## src/rtl/mips_pkg.sv

```systemverilog
// Mini-MIPS shared definitions.
// Sequencer states, link index and PC step.
package mips_pkg;

  typedef enum logic [1:0] {
    FETCH,
    DECODE,
    EXEC,
    UPDATE
  } pc_state_t;

  typedef struct packed {
    logic jr;
    logic jump;
    logic jal;
    logic branch;
    logic bne;
  } pc_ctrl_t;

  localparam logic [4:0]  RA_IDX_DEFAULT = 5'd31;
  localparam logic [31:0] PC_INC         = 32'd4;

endpackage

```

## src/rtl/next_pc_calc.sv

```systemverilog
// Mini-MIPS next-PC selection.
// Pure combinational: jr > j/jal > taken branch > pc+4.
module next_pc_calc
  import mips_pkg::*;
(
  input  logic [31:0] i_pc,
  input  logic [25:0] i_ir,
  input  logic        i_zero_q,
  input  logic [31:0] i_rs_value,
  input  pc_ctrl_t    i_ctrl,
  output logic [31:0] o_next_pc
);

  logic [31:0] w_pc4;
  logic [31:0] w_jtgt;
  logic [31:0] w_boff;
  logic [31:0] w_btgt;
  logic        w_take;

  assign w_pc4  = i_pc + PC_INC;
  assign w_jtgt = {w_pc4[31:28], i_ir[25:0], 2'b00};
  assign w_boff = {{14{i_ir[15]}}, i_ir[15:0], 2'b00};
  assign w_btgt = w_pc4 + w_boff;
  assign w_take = i_ctrl.branch & (i_zero_q ^ i_ctrl.bne);

  // Priority select of the next PC
  always_comb begin
    o_next_pc = w_pc4;
    if (i_ctrl.jr) begin
      o_next_pc = i_rs_value;
    end else if (i_ctrl.jump | i_ctrl.jal) begin
      o_next_pc = w_jtgt;
    end else if (w_take) begin
      o_next_pc = w_btgt;
    end
  end

endmodule

```

## src/rtl/pc_sequencer.sv

```systemverilog
// Mini-MIPS fetch/sequence controller.
// Owns PC and IR, steps FETCH/DECODE/EXEC/UPDATE.
module pc_sequencer
  import mips_pkg::*;
#(
  parameter logic [31:0] RESET_PC = 32'h0000_0000,
  parameter logic [4:0]  RA_IDX   = RA_IDX_DEFAULT
)
(
  input  logic        clk,
  input  logic        rst_n,
  output logic        imem_req,
  output logic [31:0] imem_addr,
  input  logic        imem_ready,
  input  logic [31:0] imem_rdata,
  output logic [31:0] instr,
  output logic        dec_valid,
  input  logic        alu_done,
  input  logic        zero,
  input  logic        Jump,
  input  logic        Jal,
  input  logic        Jr,
  input  logic        Branch,
  input  logic        Bne,
  input  logic [31:0] rs_value,
  output logic [31:0] pc,
  output logic        ra_we,
  output logic [4:0]  ra_waddr,
  output logic [31:0] ra_wdata
);

  pc_state_t   r_state;
  pc_state_t   w_state_nxt;
  logic [31:0] r_pc;
  logic [31:0] r_ir;
  logic        r_zero_q;
  logic        r_run;
  logic        r_ra_we;
  logic [31:0] r_ra_wdata;
  logic        w_req;
  logic        w_dec;
  logic        w_fetch_go;
  logic        w_exec_go;
  logic        w_upd;
  logic [31:0] w_next_pc;
  pc_ctrl_t    w_ctrl;

  assign w_ctrl.jr     = Jr;
  assign w_ctrl.jump   = Jump;
  assign w_ctrl.jal    = Jal;
  assign w_ctrl.branch = Branch;
  assign w_ctrl.bne    = Bne;

  assign w_fetch_go = w_req & imem_ready;
  assign w_exec_go  = (r_state == EXEC) & alu_done;

  next_pc_calc u_npc (
    .i_pc       (r_pc),
    .i_ir       (r_ir[25:0]),
    .i_zero_q   (r_zero_q),
    .i_rs_value (rs_value),
    .i_ctrl     (w_ctrl),
    .o_next_pc  (w_next_pc)
  );

  // State register
  always_ff @(posedge clk) begin
    if (!rst_n) begin
      r_state <= FETCH;
    end else begin
      r_state <= w_state_nxt;
    end
  end

  // Next state and state-decoded outputs
  always_comb begin
    w_state_nxt = r_state;
    w_req       = 1'b0;
    w_dec       = 1'b0;
    w_upd       = 1'b0;
    unique case (r_state)
      FETCH: begin
        w_req = r_run;
        if (w_req & imem_ready) begin
          w_state_nxt = DECODE;
        end
      end
      DECODE: begin
        w_dec       = 1'b1;
        w_state_nxt = EXEC;
      end
      EXEC: begin
        if (alu_done) begin
          w_state_nxt = UPDATE;
        end
      end
      UPDATE: begin
        w_upd       = 1'b1;
        w_state_nxt = FETCH;
      end
      default: begin
        w_state_nxt = FETCH;
      end
    endcase
  end

  // r_run holds fetch off for the first cycle out of reset
  always_ff @(posedge clk) begin
    if (!rst_n) begin
      r_pc     <= RESET_PC;
      r_ir     <= 32'd0;
      r_zero_q <= 1'b0;
      r_run    <= 1'b0;
    end else begin
      r_run <= 1'b1;
      if (w_fetch_go) begin
        r_ir <= imem_rdata;
      end
      if (w_exec_go) begin
        r_zero_q <= zero;
      end
      if (w_upd) begin
        r_pc <= w_next_pc;
      end
    end
  end

  // Link write registered on entry to UPDATE so ra_we is Moore
  always_ff @(posedge clk) begin
    if (!rst_n) begin
      r_ra_we    <= 1'b0;
      r_ra_wdata <= 32'd0;
    end else begin
      r_ra_we <= w_exec_go & Jal;
      if (w_exec_go) begin
        r_ra_wdata <= r_pc + PC_INC;
      end
    end
  end

  assign imem_req  = w_req;
  assign imem_addr = r_pc;
  assign instr     = r_ir;
  assign dec_valid = w_dec;
  assign pc        = r_pc;
  assign ra_we     = r_ra_we;
  assign ra_waddr  = RA_IDX;
  assign ra_wdata  = r_ra_wdata;

endmodule

```

## config.mk

```make
export PLATFORM = ihp-sg13g2
export DESIGN_NAME = pc_sequencer
export DESIGN_NICKNAME = d
export VERILOG_FILES = /design/src/rtl/mips_pkg.sv /design/src/rtl/next_pc_calc.sv /design/src/rtl/pc_sequencer.sv
export SDC_FILE = /design/constraint.sdc
export NUM_CORES = 1
export LEC_CHECK = 0
export ABC_CLOCK_PERIOD_IN_PS = 3510
export BUFFER_PORTS_ARGS = -buffer_cell sg13g2_buf_4
export CORE_MARGIN = 24
export CORE_UTILIZATION = 45
export DETAILED_ROUTE_END_ITERATION = 10
export GPL_TIMING_DRIVEN = 0
export MAX_ROUTING_LAYER = Metal4
export PLACE_DENSITY = 0.66
export SLEW_MARGIN = 15
export SYNTH_ARGS = -nofsm -noshare
export SYNTH_HDL_FRONTEND = slang
export SYNTH_SLANG_ARGS = --single-unit
```

## constraint.sdc

```tcl
create_clock -name clk -period 3.51 [get_ports clk]
set_input_delay 0.351 -clock clk [delete_from_list [all_inputs] [get_ports clk]]
set_output_delay 0.351 -clock clk [all_outputs]
set_load 0.05 [all_outputs]
```

==> results of run 1 <==
[placed cells by master, fill, tap and decap left out, drive strengths merged, types with 16 or more instances in the layout]
| cell | Yosys | routed |
|---|---|---|
| a221oi | 23 | 23 |
| dfrbpq | 101 | 101 |
| o21ai | 92 | 92 |
| nor3 | 51 | 51 |
| a22oi | 22 | 22 |
| xnor2 | 33 | 33 |
| nand2b | 47 | 47 |
| mux2 | 24 | 24 |
| and2 | 36 | 36 |
| nor2 | 148 | 148 |
| nand2 | 101 | 101 |
| xor2 | 16 | 16 |
| nand4 | 20 | 20 |
| nand3 | 36 | 36 |
| inv | 33 | 44 |
| a21oi | 125 | 125 |
| buf | 147 | 441 |
| tiehi | 1 | 106 |
[stage by stage]
step,instance area [sq um],instances,util,setup WS (ns),hold WS [ns]
after floorplan,15620,1232,-,0.9515,0.3109
after global placement,18550,1434,0.5756,0.7093,0.2881
after detailed placement,19100,1509,0.5925,0.4896,0.2884
after CTS,19910,1537,0.6176,0.4564,0.1009
after global routing,19910,1537,0.6176,0.1145,0.07585
final,19910,1537,0.6176,0.4258,0.1310
[critical path, delay by kind of cell (launching register included)]
kind | cells | cell delay [ns]
simple gates | 7 | 1.11
buf+inv | 5 | 0.63
compound gates | 2 | 0.28
mux | 2 | 0.26
flops | 1 | 0.24
xor+xnor | 1 | 0.43
[final timing paths]
path                 from  slack (ns)       endpoint
max          imem_addr[5]        0.43  imem_addr[31]
min                 rst_n        0.13          r_run
max reg2reg  imem_addr[5]        0.43  imem_addr[31]
min reg2reg  ra_wdata[14]        0.30   ra_wdata[14]
[cell families after synthesis]
family,after synthesis,share of synthesized area
AND/OR/NAND/NOR,495,0.2878
AO/OA/AOI/OAI,273,0.1808
flip-flops,101,0.3330
other,1,0.0004884
buffers and inverters,181,0.1129
multiplexers,27,0.03712
XOR/XNOR,49,0.04787
[power breakdown]
| group | switching, uW | internal [uW] |
|---|---|---|
| logic | 230 | 143 |
| clock network | 391 | 693 |
| registers | 12.8 | 1590 |
[cell type report]
type,count,area [sq um]
fillers,1811,12330
multi-input cells,844,8226
flip-flops and latches,101,4948
repair buffers,277,3476
plain buffers,148,1499
tie cells,106,769.3
clock buffers,17,749.3
inverters,33,179.6
clock inverters,11,59.88
[Yosys cell counts, drive strengths merged, types with 5 or more instances]
master  number  share of area
nor2       148          0.073
buf        147           0.10
a21oi      125          0.077
dfrbpq     101           0.33
nand2      101          0.050
o21ai       92          0.056
nor3        51          0.034
nand2b      47          0.029
and2        36          0.022
nand3       36          0.022
inv         33          0.012
xnor2       33          0.032
mux2        24          0.029
a221oi      23          0.022
a22oi       22          0.016
nand4       20          0.015
xor2        16          0.016
nor4        14          0.012
nor2b       12         0.0073
a21o        11         0.0094
or2          8         0.0049
and3         5         0.0043
and4         5         0.0049
nand3b       5         0.0043
[routing by layer]
metal   vias to the layer above  global-route usage  share of wire
Metal5                        -                   -              0
Metal4                        0            0.005946          0.068
Metal3                      438              0.1958           0.46
Metal2                     4242              0.2896           0.48
Metal1                     4611                   -              -
[flip-flops by register name, summed over array words and instances, names as in the netlist]
register,flops
imem_addr,32
instr,32
r_run,1
r_state,2
r_zero_q,1
ra_wdata,32
ra_we,1
==> summary.md, run 1 <==
## Run status
- outcome: finished, violations left
- violations in the final reports: fanout limit

## Floorplan
- initial core utilization: 0.4610
- core region area: 32,230 sq um
- Top-Level Pins: 210
- FP Rows: 47
- Vert. Die Dim: 229.7 um
- Total Die Area: 52,770 sq um
- number of well-tap cells placed: 0
- horizontal extent of the die: 229.7 um

## Timing
- upper clock frequency limit: 324.2 MHz
- number of pins exceeding their max-slew limit in the final report: 0
- Hold Violations, Final: 0
- Setup Total Neg Slack: 0 ns
- worst max-slew margin expressed relative to the limit: 0.8104
- RSZ-0062 raised after global routing: no
- clock period minus worst slack: 3.084 ns
- Least-Margin Pin Slew: 0.4755 ns
- Max Clock Skew: 0.01856 ns
- number of max-fanout violations in the final report: 1
- Final setup violation count: 0
- part of the cycle the worst path needs: 0.8787

## Clock network
- Resized cells post-CTS: 0
- clock latency at the later pin of the worst-skew pair: 0.32 ns
- TritonCTS clock tree: built
- buffer count from post-CTS setup fixing: 0
- count of hold-fix buffers inserted at cts: 0
- CTS root buf: sg13g2_buf_8
- H-tree levels: 4
- CTS buffer count: 17
- clk sink count: 101
- clock input transition at the sequential cells of the worst setup and hold paths: 0.03 ns
- clk buf depth: 2

## Drt
- via count of the routed design: 9,291
- DRT Metal2 WL: 22,670 um
- length of the first detailed-routing pass in iterations: 5
- post-route ant nets: 0
- number of DRC violations after detailed-routing iteration 0: 763
- number of remaining DRC errors: 0
- Routed Metal4 length: 3223 um
- Metal3 wire length: 21,730 um
- vias per cell: 6.045
- Total Wirelength: 47,620 um
- Avg WL per Cell: 30.99 um

## Yosys
- sequential element share of the synthesized area: 0.3330
- Synth Register Bits: 101
- Avg Cell Area, Syn: 13.19 sq um
- unique cell type count in the Yosys netlist: 40
- count of synthesis-stage warnings from yosys: 1
- dominant synthesized flop cell: sg13g2_dfrbpq_1
- synthesized netlist cell count: 1,127
- Mapped Area: 14,860 sq um

## Placement
- RePlAce Congestion: 0.6813
- HPWL after DPL: 38,710 um
- number of port buffers: 202

## Setup path
- startpoint type of the worst setup path: flop
- arrival time reported for the critical path endpoint: 3.27 ns
- WS Path Type: flop to flop
- top fanout value on the critical path: 8
- type of element capturing the critical path: flop
- critical-path cell with the highest stage delay: sg13g2_xor2_1
- required time of the critical path: 3.69 ns
- cells along the critical path: buf_16 > buf_1 > nand4_1 > buf_4 > nor4_2 > xor2_1 > nand2_1 > a221oi_1 > or2_1 > a21o_1 > buf_8 > buf_1 > nand4_1 > or4_1 > mux2_1 > mux2_1 > nor3_2
- FF-to-FF path depth: 17
- CP peak stage delay: 0.43 ns

## GRT
- global-route wire length before repair: 69,920 um
- number of global-route vias before repair: 9,269
- total congestion overflow: 0
- Global Route Usage Sum: 0.1665
- pin count of the biggest net entering global routing: 17
- initial antenna violation count: 0

## Power
- power density over the cells: 153.8 nW/um^2
- total power of the final layout: 3061 uW
- leakage power: 0.8931 uW
- Worst VDD drop: 0.004566 V

## Hold path
- type of the tightest min-delay check: primary input to flop
- WHS Path Cells: 1

## Cells and area
- synthesis-to-finish area growth: 33.97%
- final layout net count: 1,602
- share of final-layout standard cells stronger than drive strength 1: 0.1731
- total inserted antenna cells: 0

## Run
- max cap viols: 0

No activity file was read; power rests on OpenSTA's default activity.
==> run 2: changes to the inputs <==
--- a/config.mk
+++ b/config.mk
@@ -10,10 +10,12 @@
 export CORE_MARGIN = 24
 export CORE_UTILIZATION = 45
 export DETAILED_ROUTE_END_ITERATION = 10
+export GPL_ROUTABILITY_DRIVEN = 0
 export GPL_TIMING_DRIVEN = 0
 export MAX_ROUTING_LAYER = Metal4
 export PLACE_DENSITY = 0.66
-export SLEW_MARGIN = 15
+export RECOVER_POWER = 50
+export SLEW_MARGIN = 0
 export SYNTH_ARGS = -nofsm -noshare
 export SYNTH_HDL_FRONTEND = slang
 export SYNTH_SLANG_ARGS = --single-unit
==> run 2 against run 1 <==
Design area shrank 4.2%. Sequential share of layout area rose by 1.1 points. Critical endpoint unchanged. The run still ends with fanout limit unresolved. Sequential power barely moved.
==> summary.md, run 2 (synthesis gave the netlist of run 1 again) <==
## Placement
- number of port buffers: 202, unchanged
- area of placed instances: 19,100 sq um, unchanged
- HPWL after DPL: 38,710 um, unchanged
- placed cells: 1,509, unchanged

## Timing
- Final setup violation count: 0, unchanged
- Hold Violations, Final: 0, unchanged
- Least-Margin Pin Slew: 0.4778 ns, was 0.4755 ns
- upper clock frequency limit: 324.8 MHz, was 324.2 MHz
- number of max-fanout violations in the final report: 1, unchanged
- number of pins exceeding their max-slew limit in the final report: 0, unchanged
- clock period minus worst slack: 3.079 ns, was 3.084 ns
- part of the cycle the worst path needs: 0.8771, was 0.8787
- Max Clock Skew: 0.01983 ns, was 0.01856 ns
- Hold Slack: 0.2020 ns, was 0.1310 ns
- RSZ-0062 raised after global routing: no, unchanged
- worst max-slew margin expressed relative to the limit: 0.8095, was 0.8104
- Setup Total Neg Slack: 0 ns, unchanged

## Run status
- violations in the final reports: fanout limit, unchanged
- outcome: finished, violations left, unchanged

## Drt
- Total Wirelength: 47,700 um, was 47,620 um
- number of DRC violations after detailed-routing iteration 0: 703, was 763
- Routed Metal4 length: 3250 um, was 3223 um
- length of the first detailed-routing pass in iterations: 5, unchanged
- Metal3 wire length: 21,840 um, was 21,730 um
- number of remaining DRC errors: 0, unchanged
- Avg WL per Cell: 31.04 um, was 30.99 um
- via count of the routed design: 9,316, was 9,291
- post-route ant nets: 0, unchanged
- vias per cell: 6.061, was 6.045
- DRT Metal2 WL: 22,610 um, was 22,670 um

## Cells and area
- final non-filler cell area: 19,080 sq um, was 19,910 sq um
- share of final-layout standard cells stronger than drive strength 1: 0.09824, was 0.1731
- most common cell after layout, fill and taps aside: sg13g2_buf_1, was sg13g2_buf_4
- final layout net count: 1,602, unchanged
- Finished Layout Cells: 1,537, unchanged
- top library cells by usage in the layout, fill and taps aside: sg13g2_buf_1, sg13g2_nor2_1, sg13g2_a21oi_1, was sg13g2_buf_4, sg13g2_buf_1, sg13g2_nor2_1
- total inserted antenna cells: 0, unchanged
- synthesis-to-finish area growth: 28.40%, was 33.97%

## Floorplan
- Top-Level Pins: 210, unchanged
- number of well-tap cells placed: 0, unchanged
- horizontal extent of the die: 229.7 um, unchanged
- core region area: 32,230 sq um, unchanged
- Total Die Area: 52,770 sq um, unchanged
- Vert. Die Dim: 229.7 um, unchanged
- FP Rows: 47, unchanged
- initial core utilization: 0.4610, unchanged

## Clock network
- H-tree levels: 4, unchanged
- clk buf depth: 2, unchanged
- CTS root buf: sg13g2_buf_8, unchanged
- CTS buffer count: 17, unchanged
- TritonCTS clock tree: built, unchanged
- count of hold-fix buffers inserted at cts: 0, unchanged
- clock input transition at the sequential cells of the worst setup and hold paths: 0.03 ns, about the same
- clock latency at the later pin of the worst-skew pair: 0.32 ns, about the same
- clk sink count: 101, unchanged
- buffer count from post-CTS setup fixing: 0, unchanged
- Resized cells post-CTS: 0, unchanged

## GRT
- Metal4 track demand over resource: 0.005946, unchanged
- Metal2 Use GR: 0.2896, unchanged
- total congestion overflow: 0, unchanged
- initial antenna violation count: 0, unchanged
- pin count of the biggest net entering global routing: 17, unchanged
- Global Route Usage Sum: 0.1665, unchanged
- Metal3 Usage GRT: 0.1958, unchanged
- number of global-route vias before repair: 9,269, unchanged
- Most Crowded Layer GR: Metal2, unchanged
- global-route wire length before repair: 69,920 um, unchanged

## Power
- Worst VDD drop: 0.004540 V, was 0.004566 V
- leakage power: 0.9120 uW, was 0.8931 uW
- power density over the cells: 159.4 nW/um^2, was 153.8 nW/um^2
- total power of the final layout: 3042 uW, was 3061 uW

## Run
- max cap viols: 0, unchanged

## Hold path
- launch instance of the worst min-delay path: imem_rdata[23], was rst_n
- type of the tightest min-delay check: primary input to flop, unchanged
- WHS Path Cells: 3, was 1
- worst-case hold path end point: instr[23], was r_run

## Setup path
- arrival time reported for the critical path endpoint: 3.26 ns, was 3.27 ns
- required time of the critical path: 3.69 ns, about the same
- RR Endpoint: imem_addr[31], unchanged
- FF-to-FF path depth: 17, unchanged
- type of element capturing the critical path: flop, unchanged
- startpoint type of the worst setup path: flop, unchanged
- WS Path Type: flop to flop, unchanged
- setup slack on the worst flop-to-flop path: 0.43 ns, about the same
- startpoint of the worst-slack reg-to-reg timing path: imem_addr[5], unchanged
- top fanout value on the critical path: 8, unchanged

[run 2: cell count changes in the layout (fill, tap and decap cells not counted), sizes merged]
cell	before	now
dlygate4sd2	1	2
buf	441	440
[run 2: where the power goes]
group	internal [uW]	switching [uW]	total, uW
clock network	693	389	1080
registers	1590	11.5	1600
logic	127	230	357
total	2410	631	3040
[run 2: cell type report]
type | count | area, sq um
timing repair buffer | 277 | 2649
clock buffer | 17 | 749.3
multi-input combinational | 844 | 8226
tie | 106 | 769.3
clock inverter | 11 | 59.88
fill | 1893 | 13150
inverter | 33 | 179.6
sequential | 101 | 4948
buffer | 148 | 1499
[run 2: through the flow]
stage | util | setup slack, ns
3_5_place_dp | 0.5925 | 0.4896
4_1_cts | 0.6176 | 0.4564
3_3_place_gp | 0.5756 | 0.7093
5_1_grt | 0.5919 | 0.1203
2_1_floorplan | - | 0.9515
6_report | 0.5919 | 0.4315
[run 2: critical path, stage by stage, from the launching register on]
cell and delay (ns):
sg13g2_dfrbpq_1 0.23, sg13g2_buf_16 0.10, sg13g2_buf_1 0.16, sg13g2_nand4_1 0.16, sg13g2_buf_4 0.14, sg13g2_nor4_2 0.14
sg13g2_xor2_1 0.43, sg13g2_nand2_1 0.12, sg13g2_a221oi_1 0.19, sg13g2_or2_1 0.13, sg13g2_a21o_1 0.09, sg13g2_buf_8 0.08
sg13g2_buf_1 0.15, sg13g2_nand4_1 0.22, sg13g2_or4_1 0.26, sg13g2_mux2_1 0.13, sg13g2_mux2_1 0.13, sg13g2_nor3_2 0.08
[run 2: routing by layer]
layer	vias up	share of wire
Metal1	4615	-
Metal2	4258	0.47
Metal3	443	0.46
Metal4	0	0.068
Metal5	-	0
[run 2: worst max-delay path by stage]
| stage | endpoint | slack [ns] | cells past startpoint | from |
|---|---|---|---|---|
| floorplan | imem_addr[31] | 0.95 | 16 | imem_addr[5] |
| global placement | imem_addr[12] | 0.71 | 16 | imem_addr[2] |
| detailed placement | imem_addr[31] | 0.49 | 17 | imem_addr[5] |
| CTS | imem_addr[31] | 0.46 | 17 | imem_addr[5] |
| global route | imem_addr[20] | 0.12 | 18 | imem_addr[2] |
| finish | imem_addr[31] | 0.43 | 17 | imem_addr[5] |
==> run 3: changes to the inputs <==
--- a/config.mk
+++ b/config.mk
@@ -11,9 +11,9 @@
 export CORE_UTILIZATION = 45
 export DETAILED_ROUTE_END_ITERATION = 10
 export GPL_ROUTABILITY_DRIVEN = 0
-export GPL_TIMING_DRIVEN = 0
+export GPL_TIMING_DRIVEN = 1
 export MAX_ROUTING_LAYER = Metal4
-export PLACE_DENSITY = 0.66
+export PLACE_DENSITY = 0.68
 export RECOVER_POWER = 50
 export SLEW_MARGIN = 0
 export SYNTH_ARGS = -nofsm -noshare
==> run 3 against run 2 <==
The flow still finishes with violations (fanout limit). Wire length is 17% lower. Clock skew shrank 0.0048 ns. Via count down 8.8%. Fmax shrank 1.6%. Combinational power down 13%. Die area is the same. First-iteration DRC count is 41% lower. Core utilization is 3.8 points lower. Worst hold slack improved by 0.0065 ns. Largest cell class unchanged.
==> summary.md, run 3 (synthesis gave the netlist of run 1 again) <==
## GRT
- initial antenna violation count: 0, unchanged
- global-route wire length before repair: 59,580 um, was 69,920 um
- number of global-route vias before repair: 8,507, was 9,269
- Global Route Usage Sum: 0.1378, was 0.1665
- total congestion overflow: 0, unchanged
- pin count of the biggest net entering global routing: 17, unchanged

## Power
- power density over the cells: 166.7 nW/um^2, was 159.4 nW/um^2
- leakage power: 0.9759 uW, was 0.9120 uW
- Worst VDD drop: 0.002743 V, was 0.004540 V

## Hold path
- type of the tightest min-delay check: primary input to flop, unchanged
- worst-case hold path end point: instr[25], was instr[23]
- WHS Path Cells: 3, unchanged
- launch instance of the worst min-delay path: imem_rdata[25], was imem_rdata[23]

## Clock network
- clk buf depth: 2, unchanged
- clock input transition at the sequential cells of the worst setup and hold paths: 0.03 ns, about the same
- TritonCTS clock tree: built, unchanged
- clock latency at the later pin of the worst-skew pair: 0.31 ns, was 0.32 ns
- Resized cells post-CTS: 0, unchanged
- CTS root buf: sg13g2_buf_8, unchanged
- count of hold-fix buffers inserted at cts: 0, unchanged
- CTS buffer count: 17, unchanged
- buffer count from post-CTS setup fixing: 0, unchanged
- clk sink count: 101, unchanged
- H-tree levels: 4, unchanged

## Setup path
- FF-to-FF path depth: 13, was 17
- startpoint of the worst-slack reg-to-reg timing path: imem_addr[4], was imem_addr[5]
- WS Path Type: flop to flop, unchanged
- type of element capturing the critical path: flop, unchanged
- arrival time reported for the critical path endpoint: 3.29 ns, was 3.26 ns
- top fanout value on the critical path: 8, unchanged
- setup slack on the worst flop-to-flop path: 0.38 ns, was 0.43 ns
- startpoint type of the worst setup path: flop, unchanged
- RR Endpoint: imem_addr[12], was imem_addr[31]
- required time of the critical path: 3.68 ns, was 3.69 ns

## Timing
- Setup Total Neg Slack: 0 ns, unchanged
- Final setup violation count: 0, unchanged
- upper clock frequency limit: 319.8 MHz, was 324.8 MHz
- worst max-slew margin expressed relative to the limit: 0.8009, was 0.8095
- Max Clock Skew: 0.01502 ns, was 0.01983 ns
- RSZ-0062 raised after global routing: no, unchanged
- number of pins exceeding their max-slew limit in the final report: 0, unchanged
- Least-Margin Pin Slew: 0.4992 ns, was 0.4778 ns
- Hold Violations, Final: 0, unchanged
- clock period minus worst slack: 3.127 ns, was 3.079 ns
- part of the cycle the worst path needs: 0.8909, was 0.8771
- number of max-fanout violations in the final report: 1, unchanged

## Cells and area
- share of final-layout standard cells stronger than drive strength 1: 0.08714, was 0.09824
- top library cells by usage in the layout, fill and taps aside: sg13g2_buf_1, sg13g2_nor2_1, sg13g2_a21oi_1, unchanged
- total inserted antenna cells: 0, unchanged
- synthesis-to-finish area growth: 20.22%, was 28.40%
- most common cell after layout, fill and taps aside: sg13g2_buf_1, unchanged
- Filler Cell Count: 1,902, was 1,893
- final core area utilization: 0.5542, was 0.5919
- final non-filler cell area: 17,860 sq um, was 19,080 sq um
- final layout net count: 1,488, was 1,602

## Floorplan
- Top-Level Pins: 210, unchanged
- Total Die Area: 52,770 sq um, unchanged
- initial core utilization: 0.4610, unchanged
- Vert. Die Dim: 229.7 um, unchanged
- FP Rows: 47, unchanged
- number of well-tap cells placed: 0, unchanged
- core region area: 32,230 sq um, unchanged
- horizontal extent of the die: 229.7 um, unchanged

## Run status
- outcome: finished, violations left, unchanged
- violations in the final reports: fanout limit, unchanged

## Drt
- length of the first detailed-routing pass in iterations: 5, unchanged
- Total Wirelength: 39,590 um, was 47,700 um
- number of remaining DRC errors: 0, unchanged
- number of DRC violations after detailed-routing iteration 0: 414, was 703
- post-route ant nets: 0, unchanged
- via count of the routed design: 8,499, was 9,316
- vias per cell: 5.973, was 6.061
- Avg WL per Cell: 27.82 um, was 31.04 um

## Placement
- area of placed instances: 17,860 sq um, was 19,100 sq um
- HPWL after DPL: 32,650 um, was 38,710 um
- number of port buffers: 204, was 202

## Run
- max cap viols: 0, unchanged

==> run 3: changes by cell type in the layout (fill, tap and decap cells not counted) <==
cell	before	now
sg13g2_buf_4	97	92
sg13g2_buf_8	12	1
sg13g2_dlygate4sd2_1	2	1
sg13g2_buf_1	304	218
sg13g2_buf_2	7	0
sg13g2_buf_16	20	16
==> run 3: power breakdown <==
| part | switching [uW] | internal [uW] |
|---|---|---|
| Sequential | 18.3 | 1590 |
| Combinational | 196 | 115 |
| Clock | 366 | 693 |
| Total | 580 | 2400 |
==> run 3: routing by layer <==
layer / up-vias / global-route usage / routed length (um) / share of wire
Metal1: 4377 / - / - / -
Metal2: 3901 / 0.2509 / 20530 / 0.52
Metal3: 221 / 0.1567 / 17440 / 0.44
Metal4: 0 / 0.0004188 / 1612 / 0.041
Metal5: - / - / 0 / 0
==> run 3: area by class of cell <==
type	instances	area, sq um	share of cell area
Timing Repair Buffer	311	2932	0.1641
Clock inverter	11	59.88	0.003352
Inverter	33	179.6	0.01005
Sequential cell	101	4948	0.2770
Multi-Input combinational cell	844	8226	0.4605
Clock buffer	17	749.3	0.04195
Tie cell	106	769.3	0.04306
==> run 3: per-stage QoR <==
step | hold WS [ns] | cells | power (uW) | worst slack, ns
global route | 0.1493 | 1423 | 3081 | 0.1099
CTS | 0.1853 | 1423 | 3015 | 0.4407
finish | 0.2085 | 1423 | 2979 | 0.3828
floorplan | 0.3109 | 1232 | 1820 | 0.9515
global placement | 0.2925 | 1395 | 1945 | 0.5474
detailed placement | 0.2941 | 1395 | 1948 | 0.4810
==> run 3: worst max-delay path by stage <==
| stage | from | slack, ns | endpoint |
|---|---|---|---|
| 6_report | imem_addr[4] | 0.38 | imem_addr[12] |
| 3_3_place_gp | imem_addr[3] | 0.55 | imem_addr[12] |
| 5_1_grt | imem_addr[4] | 0.11 | imem_addr[12] |
| 2_1_floorplan | imem_addr[5] | 0.95 | imem_addr[31] |
| 4_1_cts | imem_addr[4] | 0.44 | imem_addr[12] |
| 3_5_place_dp | imem_addr[4] | 0.48 | imem_addr[12] |
==> run 3: critical path, cell delays in order, from the launching register on <==
cell and delay, ns:
sg13g2_dfrbpq_1 0.22, sg13g2_buf_1 0.18, sg13g2_o21ai_1 0.09, sg13g2_a221oi_1 0.43
sg13g2_nand2_1 0.27, sg13g2_a221oi_1 0.33, sg13g2_a21oi_1 0.12, sg13g2_a221oi_1 0.43
sg13g2_a21oi_1 0.14, sg13g2_a21o_1 0.13, sg13g2_a221oi_1 0.25, sg13g2_mux2_1 0.21
sg13g2_nor3_1 0.11, sg13g2_a21oi_1 0.08
